## config.mk

```make
export PLATFORM = asap7
export DESIGN_NAME = unidade_pc
export DESIGN_NICKNAME = d
export VERILOG_FILES = /design/src/rtl/unidade_pc_pkg.sv /design/src/rtl/unidade_pc_calc_prox_pc.sv /design/src/rtl/unidade_pc.sv
export SDC_FILE = /design/constraint.sdc
export NUM_CORES = 1
export LEC_CHECK = 0
export BUFFER_PORTS_ARGS = -buffer_cell BUFx2_ASAP7_75t_R
export CORE_MARGIN = 1
export CORE_UTILIZATION = 59
export CORNER = WC
export DETAILED_ROUTE_END_ITERATION = 16
export PLACE_DENSITY = 0.84
export SLEW_MARGIN = 10
export SYNTH_ARGS = -nofsm -noshare
export SYNTH_HDL_FRONTEND = slang
export SYNTH_SLANG_ARGS = --single-unit
```

## constraint.sdc

```tcl
# times in ps, capacitances in fF
create_clock -name clock -period 1310 [get_ports clock]
set_input_delay 131 -clock clock [delete_from_list [all_inputs] [get_ports clock]]
set_output_delay 131 -clock clock [all_outputs]
set_load 2 [all_outputs]
```

## src/rtl/unidade_pc_pkg.sv

```systemverilog
// Shared encodings for the program-counter unit: branch types and FSM states.
package unidade_pc_pkg;

  // Tipo_Branch encodings as decoded by the control stage
  typedef enum logic [2:0] {
    TB_REL  = 3'd0,
    TB_BEQ  = 3'd1,
    TB_BNE  = 3'd2,
    TB_BLT  = 3'd3,
    TB_BGE  = 3'd4,
    TB_BLTU = 3'd5,
    TB_JAL  = 3'd6,
    TB_JR   = 3'd7
  } tipo_branch_t;

  // Fetch FSM states
  typedef enum logic {
    EST_RUN  = 1'b0,
    EST_HALT = 1'b1
  } estado_t;

endpackage

```

## src/rtl/unidade_pc_calc_prox_pc.sv

```systemverilog
// Combinational next-PC and taken calculation. No state lives here; the
// owning unit decides whether the result is committed this cycle.
module calc_prox_pc
  import unidade_pc_pkg::*;
#(
  parameter int LARGURA = 32
) (
  input  logic [LARGURA-1:0] pc,
  input  logic               pcsrc,
  input  logic [2:0]         tipo,
  input  logic [LARGURA-1:0] imed,
  input  logic [LARGURA-1:0] rl2out,
  input  logic               zero,
  input  logic               neg,
  input  logic               carry,
  output logic [LARGURA-1:0] prox_pc,
  output logic [LARGURA-1:0] pc_mais1,
  output logic               taken,
  output logic               is_jal
);

  localparam logic [LARGURA-1:0] UM = LARGURA'(1);

  logic [LARGURA-1:0] alvo_rel;   // PC + imed (rel, bltu, jal)
  logic [LARGURA-1:0] alvo_cond;  // PC - 1 + imed (beq/bne/blt/bge)

  assign pc_mais1  = pc + UM;
  assign alvo_rel  = pc + imed;
  assign alvo_cond = pc + imed - UM;

  // Select the next fetch address; not-taken and sequential both fall to PC+1
  always_comb begin
    prox_pc = pc_mais1;
    taken   = 1'b0;
    is_jal  = 1'b0;
    if (pcsrc) begin
      case (tipo)
        TB_REL: begin
          prox_pc = alvo_rel;
          taken   = 1'b1;
        end
        TB_BEQ: if (zero) begin
          prox_pc = alvo_cond;
          taken   = 1'b1;
        end
        TB_BNE: if (!zero) begin
          prox_pc = alvo_cond;
          taken   = 1'b1;
        end
        TB_BLT: if (neg) begin
          prox_pc = alvo_cond;
          taken   = 1'b1;
        end
        TB_BGE: if (zero || !neg) begin
          prox_pc = alvo_cond;
          taken   = 1'b1;
        end
        TB_BLTU: if (carry) begin
          prox_pc = alvo_rel;
          taken   = 1'b1;
        end
        TB_JAL: begin
          prox_pc = alvo_rel;
          taken   = 1'b1;
          is_jal  = 1'b1;
        end
        TB_JR: begin
          prox_pc = rl2out;
          taken   = 1'b1;
        end
        default: begin
          prox_pc = alvo_rel;
          taken   = 1'b1;
        end
      endcase
    end
  end

endmodule

```

## src/rtl/unidade_pc.sv

```systemverilog
// Program-counter unit: owns the PC, the RUN/HALT fetch FSM, the jal link
// register and a saturating taken-branch counter.
module unidade_pc
  import unidade_pc_pkg::*;
#(
  parameter int                 LARGURA   = 32,
  parameter logic [LARGURA-1:0] PC_RESET  = '0,
  parameter int                 LARG_CONT = 16
) (
  input  logic                 clock,
  input  logic                 reset,
  input  logic                 PCSrc,
  input  logic [2:0]           Tipo_Branch,
  input  logic [LARGURA-1:0]   imed,
  input  logic [LARGURA-1:0]   rl2out,
  input  logic                 zero,
  input  logic                 neg,
  input  logic                 carry,
  input  logic                 stall,
  input  logic                 halt,
  input  logic                 resume,
  output logic [LARGURA-1:0]   PC,
  output logic [LARGURA-1:0]   link,
  output logic                 desviou,
  output logic                 parado,
  output logic [LARG_CONT-1:0] cont_desvios
);

  estado_t            estado;
  logic [LARGURA-1:0] prox_pc;
  logic [LARGURA-1:0] pc_mais1;
  logic               taken;
  logic               is_jal;

  calc_prox_pc #(.LARGURA(LARGURA)) u_calc (
    .pc       (PC),
    .pcsrc    (PCSrc),
    .tipo     (Tipo_Branch),
    .imed     (imed),
    .rl2out   (rl2out),
    .zero     (zero),
    .neg      (neg),
    .carry    (carry),
    .prox_pc  (prox_pc),
    .pc_mais1 (pc_mais1),
    .taken    (taken),
    .is_jal   (is_jal)
  );

  // FSM plus PC/link/counter update; stall outranks halt, halt outranks a branch
  always_ff @(posedge clock) begin
    if (reset) begin
      estado       <= EST_RUN;
      PC           <= PC_RESET;
      link         <= '0;
      desviou      <= 1'b0;
      parado       <= 1'b0;
      cont_desvios <= '0;
    end else begin
      desviou <= 1'b0;
      case (estado)
        EST_RUN: begin
          if (!stall) begin
            if (halt) begin
              // branch on the same edge is dropped; PC stays put
              estado <= EST_HALT;
              parado <= 1'b1;
            end else begin
              PC <= prox_pc;
              if (taken) begin
                desviou <= 1'b1;
                if (cont_desvios != '1)
                  cont_desvios <= cont_desvios + LARG_CONT'(1);
                if (is_jal)
                  link <= pc_mais1;
              end
            end
          end
        end
        EST_HALT: begin
          // fetch restarts from the held PC on the cycle after resume
          if (resume) begin
            estado <= EST_RUN;
            parado <= 1'b0;
          end
        end
        default: begin
          estado <= EST_RUN;
          parado <= 1'b0;
        end
      endcase
    end
  end

endmodule
```

==> results of run 1 <==
[state kept, by name, indices dropped and copies added (netlist names)]
name / cells
parado: 1
desviou: 1
PC: 32
cont_desvios: 16
link: 32
estado: 1
[power by group]
| part | internal [mW] | switching [mW] | leakage, nW | total (mW) |
|---|---|---|---|---|
| Clock | 0.0137 | 0.0267 | 31.7 | 0.0405 |
| Combinational | 0.0317 | 0.0319 | 1540 | 0.0651 |
| Sequential | 0.0608 | 0.00266 | 213 | 0.0636 |
[metal layers]
layer  routed length [um]  up-vias  track usage, %
M2                   1010     5720            27.8
M5                    117        0            3.51
M1                      -     4002               -
M4                    353      135            2.85
M6                      0        0               0
M3                   1580      831            27.7
M7                      0        -               0
[path summary, 6_finish.rpt]
kind	from	slack, ps	endpoint	cells past startpoint
worst max-delay path	PC[0]	198	PC[28]	14
worst min register to register	link[18]	102	link[18]	2
worst min-delay path	reset	76	PC[18]	2
worst max register to register	PC[0]	198	PC[28]	14
[synthesized netlist by cell type, types with 2 or more instances]
cell type	n
OR2x2	58
AOI22x1	4
AOI211x1	9
OA31x2	2
MAJx2	13
OA211x2	75
BUFx3	4
NOR3x1	5
AO32x1	20
AO211x2	4
XOR2x2	14
AO22x1	14
AOI21x1	15
AO222x2	3
AND3x1	43
OA21x2	52
NOR2x1	30
OR3x1	46
INVx1	105
OR5x1	9
AND5x1	3
XNOR2x1	5
XNOR2x2	76
NAND3x1	3
BUFx6f	4
OAI21x1	30
DFFHQNx1	83
NAND2x1	49
BUFx2	94
INVx2	2
OR4x1	13
AO221x1	31
AOI221x1	3
AND4x1	9
AND2x2	79
AO21x1	77
[cell usage in the layout, fill, tap and decap left out, types with 46 or more instances in the layout]
cell type / count
NAND2x1: 49
DFFHQNx1: 83
OA21x2: 52
OR2x2: 58
AO21x1: 77
OA211x2: 75
XNOR2x2: 76
AND2x2: 79
OR3x1: 46
INVx1: 104
BUFx2: 165
[area by class of cell]
cell class | count | area, um2 | share of cell area [%]
multi-input cells | 804 | 89.7 | 65.5
clock buffers | 9 | 0.919 | 0.671
clock inverters | 7 | 1.85 | 1.35
repair buffers | 165 | 12.0 | 8.79
flip-flops and latches | 83 | 24.2 | 17.7
well taps | 108 | 3.15 | 2.30
inverters | 110 | 5.00 | 3.65
[cell families (layout without fill, tap and decap cells)]
| family | count (synthesis) | count (layout) | share of synthesized area (%) |
|---|---|---|---|
| compound gates | 345 | 345 | 31.9 |
| xor+xnor | 95 | 95 | 12.1 |
| fa+ha+maj | 14 | 14 | 1.50 |
| buf+inv | 213 | 291 | 10.3 |
| flops | 83 | 83 | 19.1 |
| simple gates | 350 | 350 | 25.2 |
[worst max-delay path, delay by kind of cell, from the launching register on]
| kind | cells | cell delay, ps |
|---|---|---|
| simple gates | 9 | 655 |
| buf+inv | 1 | 35 |
| fa+ha+maj | 1 | 127 |
| compound gates | 3 | 135 |
| flops | 1 | 136 |
[through the flow]
| step | instances | instance area (um2) | power [mW] | setup WS [ps] |
|---|---|---|---|---|
| floorplan | 1100 | 127 | 0.121 | 287 |
| global placement | 1270 | 134 | 0.130 | 229 |
| detailed placement | 1270 | 134 | 0.130 | 207 |
| CTS | 1286 | 137 | 0.168 | 207 |
| global route | 1286 | 137 | 0.174 | 177 |
| finish | 1286 | 137 | 0.169 | 198 |
==> metrics.txt, run 1 <==
largest area contributor in the netlist DFFHQNx1; Final Hold Viols 0; Post-CTS Resized 0; Std-Cell Rows 54; clk slew on worst S/H paths 49 ps; starting density of the core 59.5%; f_max 0.899 GHz; CTS tree done; Final Critical Period 1112 ps; crit path kind flop to flop; # port buffers 157; Worst Path Required 1389 ps; WL per Instance 2.38 um; post-synthesis net count 1177; Pleak 1780 nW; DIE AREA 278 um2; WHS 75.6 ps; Detail Route Antenna Nets 0; slew margin rel. 14.9%; Max-Cap Viols 0; Die Y 16.7 um; synthesized area 127 um2; peak supply drop 0.000646 V; Top FF cell, synth DFFHQNx1; share of layout cells above drive strength 1 48.5%; Longest Clk Path Bufs 2; status completed; crit-path cells INVx4, AND2x2, FAx1, NAND2x2, OR2x2, OR5x1, AO221x2, OR3x2, OR3x1, OR5x1, OR5x1, OR3x1, AOI21x1, OA211x2; TNS Setup 0 ps; Startpoint Class flop; Worst path most repeated cell OR5x1; Synth Register Bits 83; CTS buffer count 9; crit share post-route 84.9%; post-CTS setup buffers 0; crit-path max FO 9; Ys Warns 1; post-synth top area share 19.1%; Area Overhead vs Synth 7.81%; router iterations before antenna repair 4; RSZ-0062 raised after global routing false; asr flop ratio synth 0%; WL final 3.06 mm; Vias 10700; clock root buffer master BUFx4; Post-CTS Hold Fix Bufs 0; Final HPWL DP 2.42 mm; syn avg cell area 0.115 um2; Hold Path Class primary input to flop; Final Net Count 1250; TritonCTS Sinks 83; # diodes 0; crit end category flop; global-route usage over all layers 12.8%; largest net degree at the start of global routing 49; CP max-delay cell DFFHQNx1; Worst-Skew Late Latency 101 ps; first-pass GRT wire length 4.69 mm; GPL Wtd Cong 0.595; post-synthesis sequential area ratio 19.1%; CTS H-tree lvls 3; leading post-synthesis cells by cell area DFFHQNx1 19%, XNOR2x2 9.6%, OA211x2 6.9%, AND2x2 5.4%, BUFx2 5.4%; slowest stage delay, CP 136 ps; Worst Max-Slew Pin Slew 272 ps; Post-Route Skew 8.45 ps; core area 213 um2; Die Wd 16.7 um; final setup violation count 0; Final Max Slew Viols 0; synthesized instance count 1100; CP arrival 1192 ps; number of global-route vias before repair 9452; vias per cell 8.31; Yosys cell types 50; remaining global-route overflow 0; io pins 158; Pwr Density 1240 mW/mm2; Filler cells 1198; Post-route DRC 0; DR iter-0 viols 321; final core area utilization 64.1%
Power figures use the tool's default switching activity.
==> inputs of run 2 (changes only) <==
ABC_AREA = 1   (was unset)
CORE_UTILIZATION = 54   (was 59)
PLACE_DENSITY = 0.8   (was 0.84)
clock period = 891 ps   (was 1310 ps; I/O delays follow)
==> run 2 against run 1 <==
Against the previous run:
- cell count increased by 14%
- highest routed layer unchanged
- routed wire length up 4.4%
- critical path depth rose by 5
- cell area rose by 8.2%
==> metrics.txt, run 2 <==
status completed; path depth of the worst reg2reg path 19 (+5); slowest stage delay, CP 115 ps (-21 ps); synth cell count leaders 171 x INVx1, 124 x OA21x2, 122 x NAND2x1, 112 x NOR2x1, 93 x AOI21x1; GRT busiest layer M2; # port buffers 157 (unchanged); WL final 3.19 mm (+4.4%); Post-route DRC 0 (unchanged); RSZ-0062 raised after global routing false; Max-Cap Viols 0 (unchanged); CP max-delay cell FAx1; router iterations before antenna repair 7 (+3); Std-Cell Rows 58 (+7.4%); Die Y 17.8 um (+6.9%); largest net degree at the start of global routing 52 (+6.1%); first-pass GRT wire length 4.96 mm (+5.6%); CP Capture Point PC[21]; Vias 10700 (-0.047%); syn avg cell area 0.112 um2 (-3.3%); DR iter-0 viols 215 (-33%); largest area contributor in the netlist DFFHQNx1; Post-CTS Hold Fix Bufs 0 (unchanged); clk slew on worst S/H paths 42 ps (-8 ps); R2R Path Start PC[0]; core area 247 um2 (+16%); crit-path max FO 5 (-4); TNS Setup 0 ps (unchanged); reg2reg end PC[21]; Die Wd 17.8 um (+6.9%); CTS buffer count 9 (unchanged); WL per Instance 2.18 um (-8.2%); Finished Layout Cells 1462 (+14%); Simple-Gate Fraction of Synth Area 26.6% (+1.4 points); peak supply drop 0.000896 V (+39%); vias per cell 7.31 (-12%); final setup violation count 0 (unchanged); CTS H-tree lvls 3 (unchanged); Final Net Count 1420 (+14%); TritonCTS Sinks 83 (unchanged); Detail Route Antenna Nets 0 (unchanged); crit end category flop; Final HPWL DP 2.68 mm (+11%); hold_sp resume; Post-CTS Resized 0 (unchanged); GRT M2 Usage 29.8% (+1.9 points); Hold Path Class primary input to flop; GPL Wtd Cong 0.590 (-0.96%); crit-path cells INVx4, NAND2x1, INVx1, FAx1, NAND2x1, NOR2x2, OAI21x1, NOR2x2, NAND3x2, NOR3x1, NAND3x2, NOR2x2, NAND2x2, INVx2, NAND2x1, NAND2x1, AOI21x1, OAI21x1, AOI21x1; DIE AREA 318 um2 (+14%); slew margin rel. 24.1% (+9.2 points); number of global-route vias before repair 9815 (+3.8%); asr flop ratio synth 0% (unchanged); Final Critical Period 839 ps (-273 ps); Final Cell Area 148 um2 (+8.2%); share of layout cells above drive strength 1 37.2% (-11 points); CP Launch Point PC[0]; synthesized area 135 um2 (+6.5%); M4 GRT Util 2.70% (-0.14 points); io pins 158 (unchanged); starting density of the core 54.8% (-4.7 points); Worst Path Required 960 ps (-430 ps); Pwr Density 1890 mW/mm2 (+53%); R2R setup slack 52 ps (-146 ps); Top FF cell, synth DFFHQNx1; Final Max Slew Viols 0 (unchanged); leading post-synthesis cells by cell area DFFHQNx1 18%, OA21x2 9.4%, XOR2x2 8.8%, AOI21x1 8.0%, NAND2x1 7.9%; post-CTS setup buffers 0 (unchanged); cell with the most instances after synthesis INVx1; Worst-Skew Late Latency 95 ps (-6 ps); XOR/XNOR Fraction of Synth Area 11.5% (-0.52 points); most frequent cells in the layout 169 x INVx1, 168 x BUFx2, 124 x OA21x2; global-route usage over all layers 12.0% (-0.87 points); Worst Max-Slew Pin Slew 243 ps (-29.4 ps); f_max 1.19 GHz (+33%); Post-Route Skew 9.53 ps (+1.07 ps); CP arrival 908 ps (-284 ps); crit path kind flop to flop; Compound-Gate Fraction of Synth Area 33.4% (+1.5 points); post-synth top area share 17.9% (-1.2 points); synthesized instance count 1212 (+10%); Ys Warns 1 (unchanged); CTS tree done; # diodes 0 (unchanged); Final Hold Viols 0 (unchanged); main combinational cell family by area after synthesis compound AO/OA/AOI/OAI gates; post-synthesis net count 1289 (+9.5%); crit share post-route 94.2% (+9.3 points); Startpoint Class flop; Pleak 1850 nW (+3.6%); clock root buffer master BUFx4; commonest non-fill, non-tap cell in the layout INVx1; Final Power 0.279 mW (+65%); post-synthesis sequential area ratio 17.9% (-1.2 points); largest registers PC (32), link (32), cont_desvios (16); remaining global-route overflow 0 (unchanged); adder-cell share of the synthesized area 0.830% (-0.67 points); M3 Track Usage GR 23.6% (-4.1 points); Placed Cells 1448 (+14%); Worst path most repeated cell NAND2x1; Synth Register Bits 83 (unchanged); dpl cell area 147 um2 (+9.3%); Yosys cell types 42 (-16%); Area Overhead vs Synth 9.53%; Longest Clk Path Bufs 2 (unchanged)
==> run 2: layer usage <==
metal | share of wire (%) | wire, um
M7 | 0 | 0
M6 | 0 | 0
M5 | 2.5 | 81
M4 | 12 | 370
M3 | 47 | 1510
M2 | 38 | 1220
==> run 2: cell type report <==
type | instances | area [um2]
Sequential cell | 83 | 24.2
Clock buffer | 13 | 1.47
Fill cell | 1406 | 98.8
Tap cell | 116 | 3.38
Multi-Input combinational cell | 888 | 97.8
Clock inverter | 1 | 0.0729
Inverter | 191 | 8.76
Timing Repair Buffer | 170 | 12.4
==> run 2: cell families after synthesis <==
family / count (synthesis)
flops: 83
buf+inv: 241
fa+ha+maj: 8
xor+xnor: 97
simple gates: 372
compound gates: 411
==> run 2: worst min path at each step <==
stage	to	slack [ps]	cells past startpoint
final	estado	31	3
after global routing	estado	25	3
after CTS	estado	29	3
after detailed placement	link[3]	79	1
after global placement	link[3]	78	1
after floorplan	link[1]	76	1
==> run 2: worst max-delay path, delay by kind of cell (launching register included) <==
kind | cells | cell delay [ps]
compound gates | 4 | 87
fa+ha+maj | 1 | 115
buf+inv | 3 | 67
flops | 1 | 101
simple gates | 11 | 437
==> run 2: stage by stage <==
step | setup WS (ps) | hold slack [ps] | utilization [%]
after floorplan | 124 | 75.6 | -
after global placement | 80.3 | 78.0 | 59.3
after detailed placement | 53.8 | 78.8 | 59.3
after CTS | 57.9 | 28.6 | 60.0
after global routing | 18.3 | 25.2 | 60.0
final | 51.7 | 31.2 | 60.0
==> run 2: power by group <==
| part | leakage [nW] | switching (mW) | total, mW | internal [mW] |
|---|---|---|---|---|
| Sequential | 216 | 0.00482 | 0.0956 | 0.0906 |
| Clock | 25.8 | 0.0283 | 0.0514 | 0.0230 |
| Combinational | 1600 | 0.0764 | 0.132 | 0.0544 |
| Total | 1850 | 0.110 | 0.279 | 0.168 |
==> inputs of run 3 (changes only) <==
CORE_UTILIZATION = 59   (was 54)
PLACE_DENSITY = 0.83   (was 0.8)
clock period = 810 ps   (was 891 ps; I/O delays follow)
==> run 3 against run 2 <==
Against the previous run:
- cell count is 1.2% higher
- clock power is 48% higher
- cell area is 1.6% higher
- largest power group unchanged
==> metrics.txt, run 3 (same netlist as run 2, synthesis figures left out) <==
Final HPWL DP 2.68 mm (+0.17%); crit-path max FO 5 (unchanged); Vias 10900 (+2.2%); CTS tree done; WL final 3.20 mm (+0.47%); WHS Endpoint estado; final setup violation count 0 (unchanged); crit share post-route 98.2% (+4.1 points); number of global-route vias before repair 10000 (+2.1%); R2R setup slack 14 ps (-38 ps); R2R Path Start PC[0]; Detail Route Antenna Nets 0 (unchanged); # diodes 0 (unchanged); CP max-delay cell FAx1; DR iter-0 viols 268 (+25%); global-route usage over all layers 13.0% (+1.1 points); slew margin rel. 24.2% (+0.070 points); status completed; CTS H-tree lvls 3 (unchanged); crit end category flop; crit path kind flop to flop; Std-Cell Rows 55 (-5.2%); largest registers PC (32), link (32), cont_desvios (16); router iterations before antenna repair 4 (-3); core area 224 um2 (-9.4%); clk slew on worst S/H paths 43 ps (about the same); Max-Cap Viols 0 (unchanged); Hold Path Class primary input to flop; Worst-Skew Late Latency 99 ps (+4 ps); path depth of the worst reg2reg path 19 (unchanged); GPL Wtd Cong 0.608 (+3.0%); DIE AREA 294 um2 (-7.5%); starting density of the core 60.4% (+5.7 points); Post-route DRC 0 (unchanged); first-pass GRT wire length 5.00 mm (+0.95%); slowest stage delay, CP 112 ps (-3 ps); CTS buffer count 9 (unchanged); Pleak 1900 nW (+2.8%); Final Hold Viols 0 (unchanged); Post-Route Skew 8.82 ps (-0.704 ps); vias per cell 7.38 (+1.0%); Die Wd 17.1 um (-3.8%); hold_sp resume; Area Overhead vs Synth 11.3%; Final Critical Period 796 ps (-43.4 ps); TritonCTS Sinks 83 (unchanged); share of layout cells above drive strength 1 38.6% (+1.3 points); Worst Max-Slew Pin Slew 243 ps (-0.224 ps); Final Net Count 1441 (+1.5%); DP Worst Slack -10.3 ps (-64.0 ps); Worst path most repeated cell NOR2x2; Worst Path Required 907 ps (-53 ps); Longest Clk Path Bufs 2 (unchanged); largest net degree at the start of global routing 47 (-9.6%); Startpoint Class flop; min setup slack post-route 14.2 ps (-37.6 ps); WHS Path Cells 3 (unchanged); commonest non-fill, non-tap cell in the layout BUFx2; Filler cells 1250 (-11%); f_max 1.26 GHz (+5.5%); io pins 158 (unchanged); CP arrival 893 ps (-16 ps); Post-CTS Hold Fix Bufs 0 (unchanged); peak supply drop 0.00104 V (+16%); Final Cell Area 150 um2 (+1.6%); remaining global-route overflow 0 (unchanged); reg2reg end PC[23]; dpl cell area 147 um2 (+0.29%); Die Y 17.1 um (-3.8%); crit-path cells INVx4, NAND2x2, INVx2, FAx1, NAND2x1, NOR2x2, OAI21x1, NOR2x2, NAND3x2, NOR2x2, NAND2x2, NOR2x1, NAND3x1, NOR2x2, BUFx2, AO21x1, AO21x1, NAND2x1, AOI21x1; Final Max Slew Viols 0 (unchanged); most frequent cells in the layout 189 x BUFx2, 168 x INVx1, 124 x OA21x2; WL per Instance 2.17 um (-0.68%); clock root buffer master BUFx4; Pwr Density 2190 mW/mm2 (+16%); # port buffers 157 (unchanged)
## run 3: cell types whose count changed in the layout (fill, tap and decap cells not counted), moves of 2 or more
cell     previous run  this run
BUFx2             168       189
INVx5               0         2
NAND2x2             8        10
NAND2x1           122       120
BUFx4f              3         1
BUFx24              0         2
## run 3: layout make-up
class | count | area (um2) | area share, %
clock buffers | 13 | 1.98 | 1.32
clock inverters | 3 | 0.277 | 0.184
inverters | 191 | 8.78 | 5.83
multi-input cells | 888 | 98.0 | 65.2
flip-flops and latches | 83 | 24.2 | 16.1
well taps | 110 | 3.21 | 2.13
repair buffers | 191 | 14.0 | 9.28
## run 3: worst max-delay path by stage
stage | startpoint | to | depth (start not counted)
3_5_place_dp | imed[0] | PC[25] | 19
4_1_cts | PC[0] | PC[25] | 19
3_3_place_gp | imed[0] | PC[25] | 19
5_1_grt | PC[0] | PC[23] | 19
6_report | PC[0] | PC[23] | 19
2_1_floorplan | PC[0] | PC[21] | 20
## run 3: through the flow
step / setup TNS (ps) / hold slack [ps] / utilization [%] / total power [mW] / std cells
finish: 0 / 15.8 / 67.2 / 0.329 / 1479
detailed placement: -24.9 / 78.8 / 65.7 / 0.254 / 1450
floorplan: 0 / 75.6 / - / 0.231 / 1212
global placement: 0 / 77.9 / 65.7 / 0.252 / 1450
global route: -47.7 / 12.2 / 67.2 / 0.338 / 1479
CTS: 0 / 14.5 / 66.7 / 0.326 / 1467
## run 3: power breakdown
part / leakage [nW] / switching [mW] / internal, mW / total [mW]
registers: 216 / 0.00480 / 0.0994 / 0.104
clock network: 42.1 / 0.0369 / 0.0394 / 0.0763
logic: 1640 / 0.0857 / 0.0610 / 0.148
## run 3: routing by layer
metal	global-route usage [%]	wire length, um	part of all wire, %	vias to the layer above
M5	2.96	103	3.2	3
M1	-	-	-	4269
M4	3.65	470	15	124
M2	32.5	1170	36	5687
M6	0	2	0.062	0
M3	24.5	1460	46	834
M7	0	0	0	-
## run 3: worst max-delay path, delay by kind of cell, from the launching register on
kind            cells  cell delay, ps
compound gates      4             106
fa+ha+maj           1             112
buf+inv             3              81
flops               1             104
simple gates       11             388
## run 3: repair_timing
item	4_1_cts	5_1_grt
setup buffers	1	12
gates resized for setup	0	4
setup endpoints to repair	4	12
cloned	0	0
pin swaps	1	7
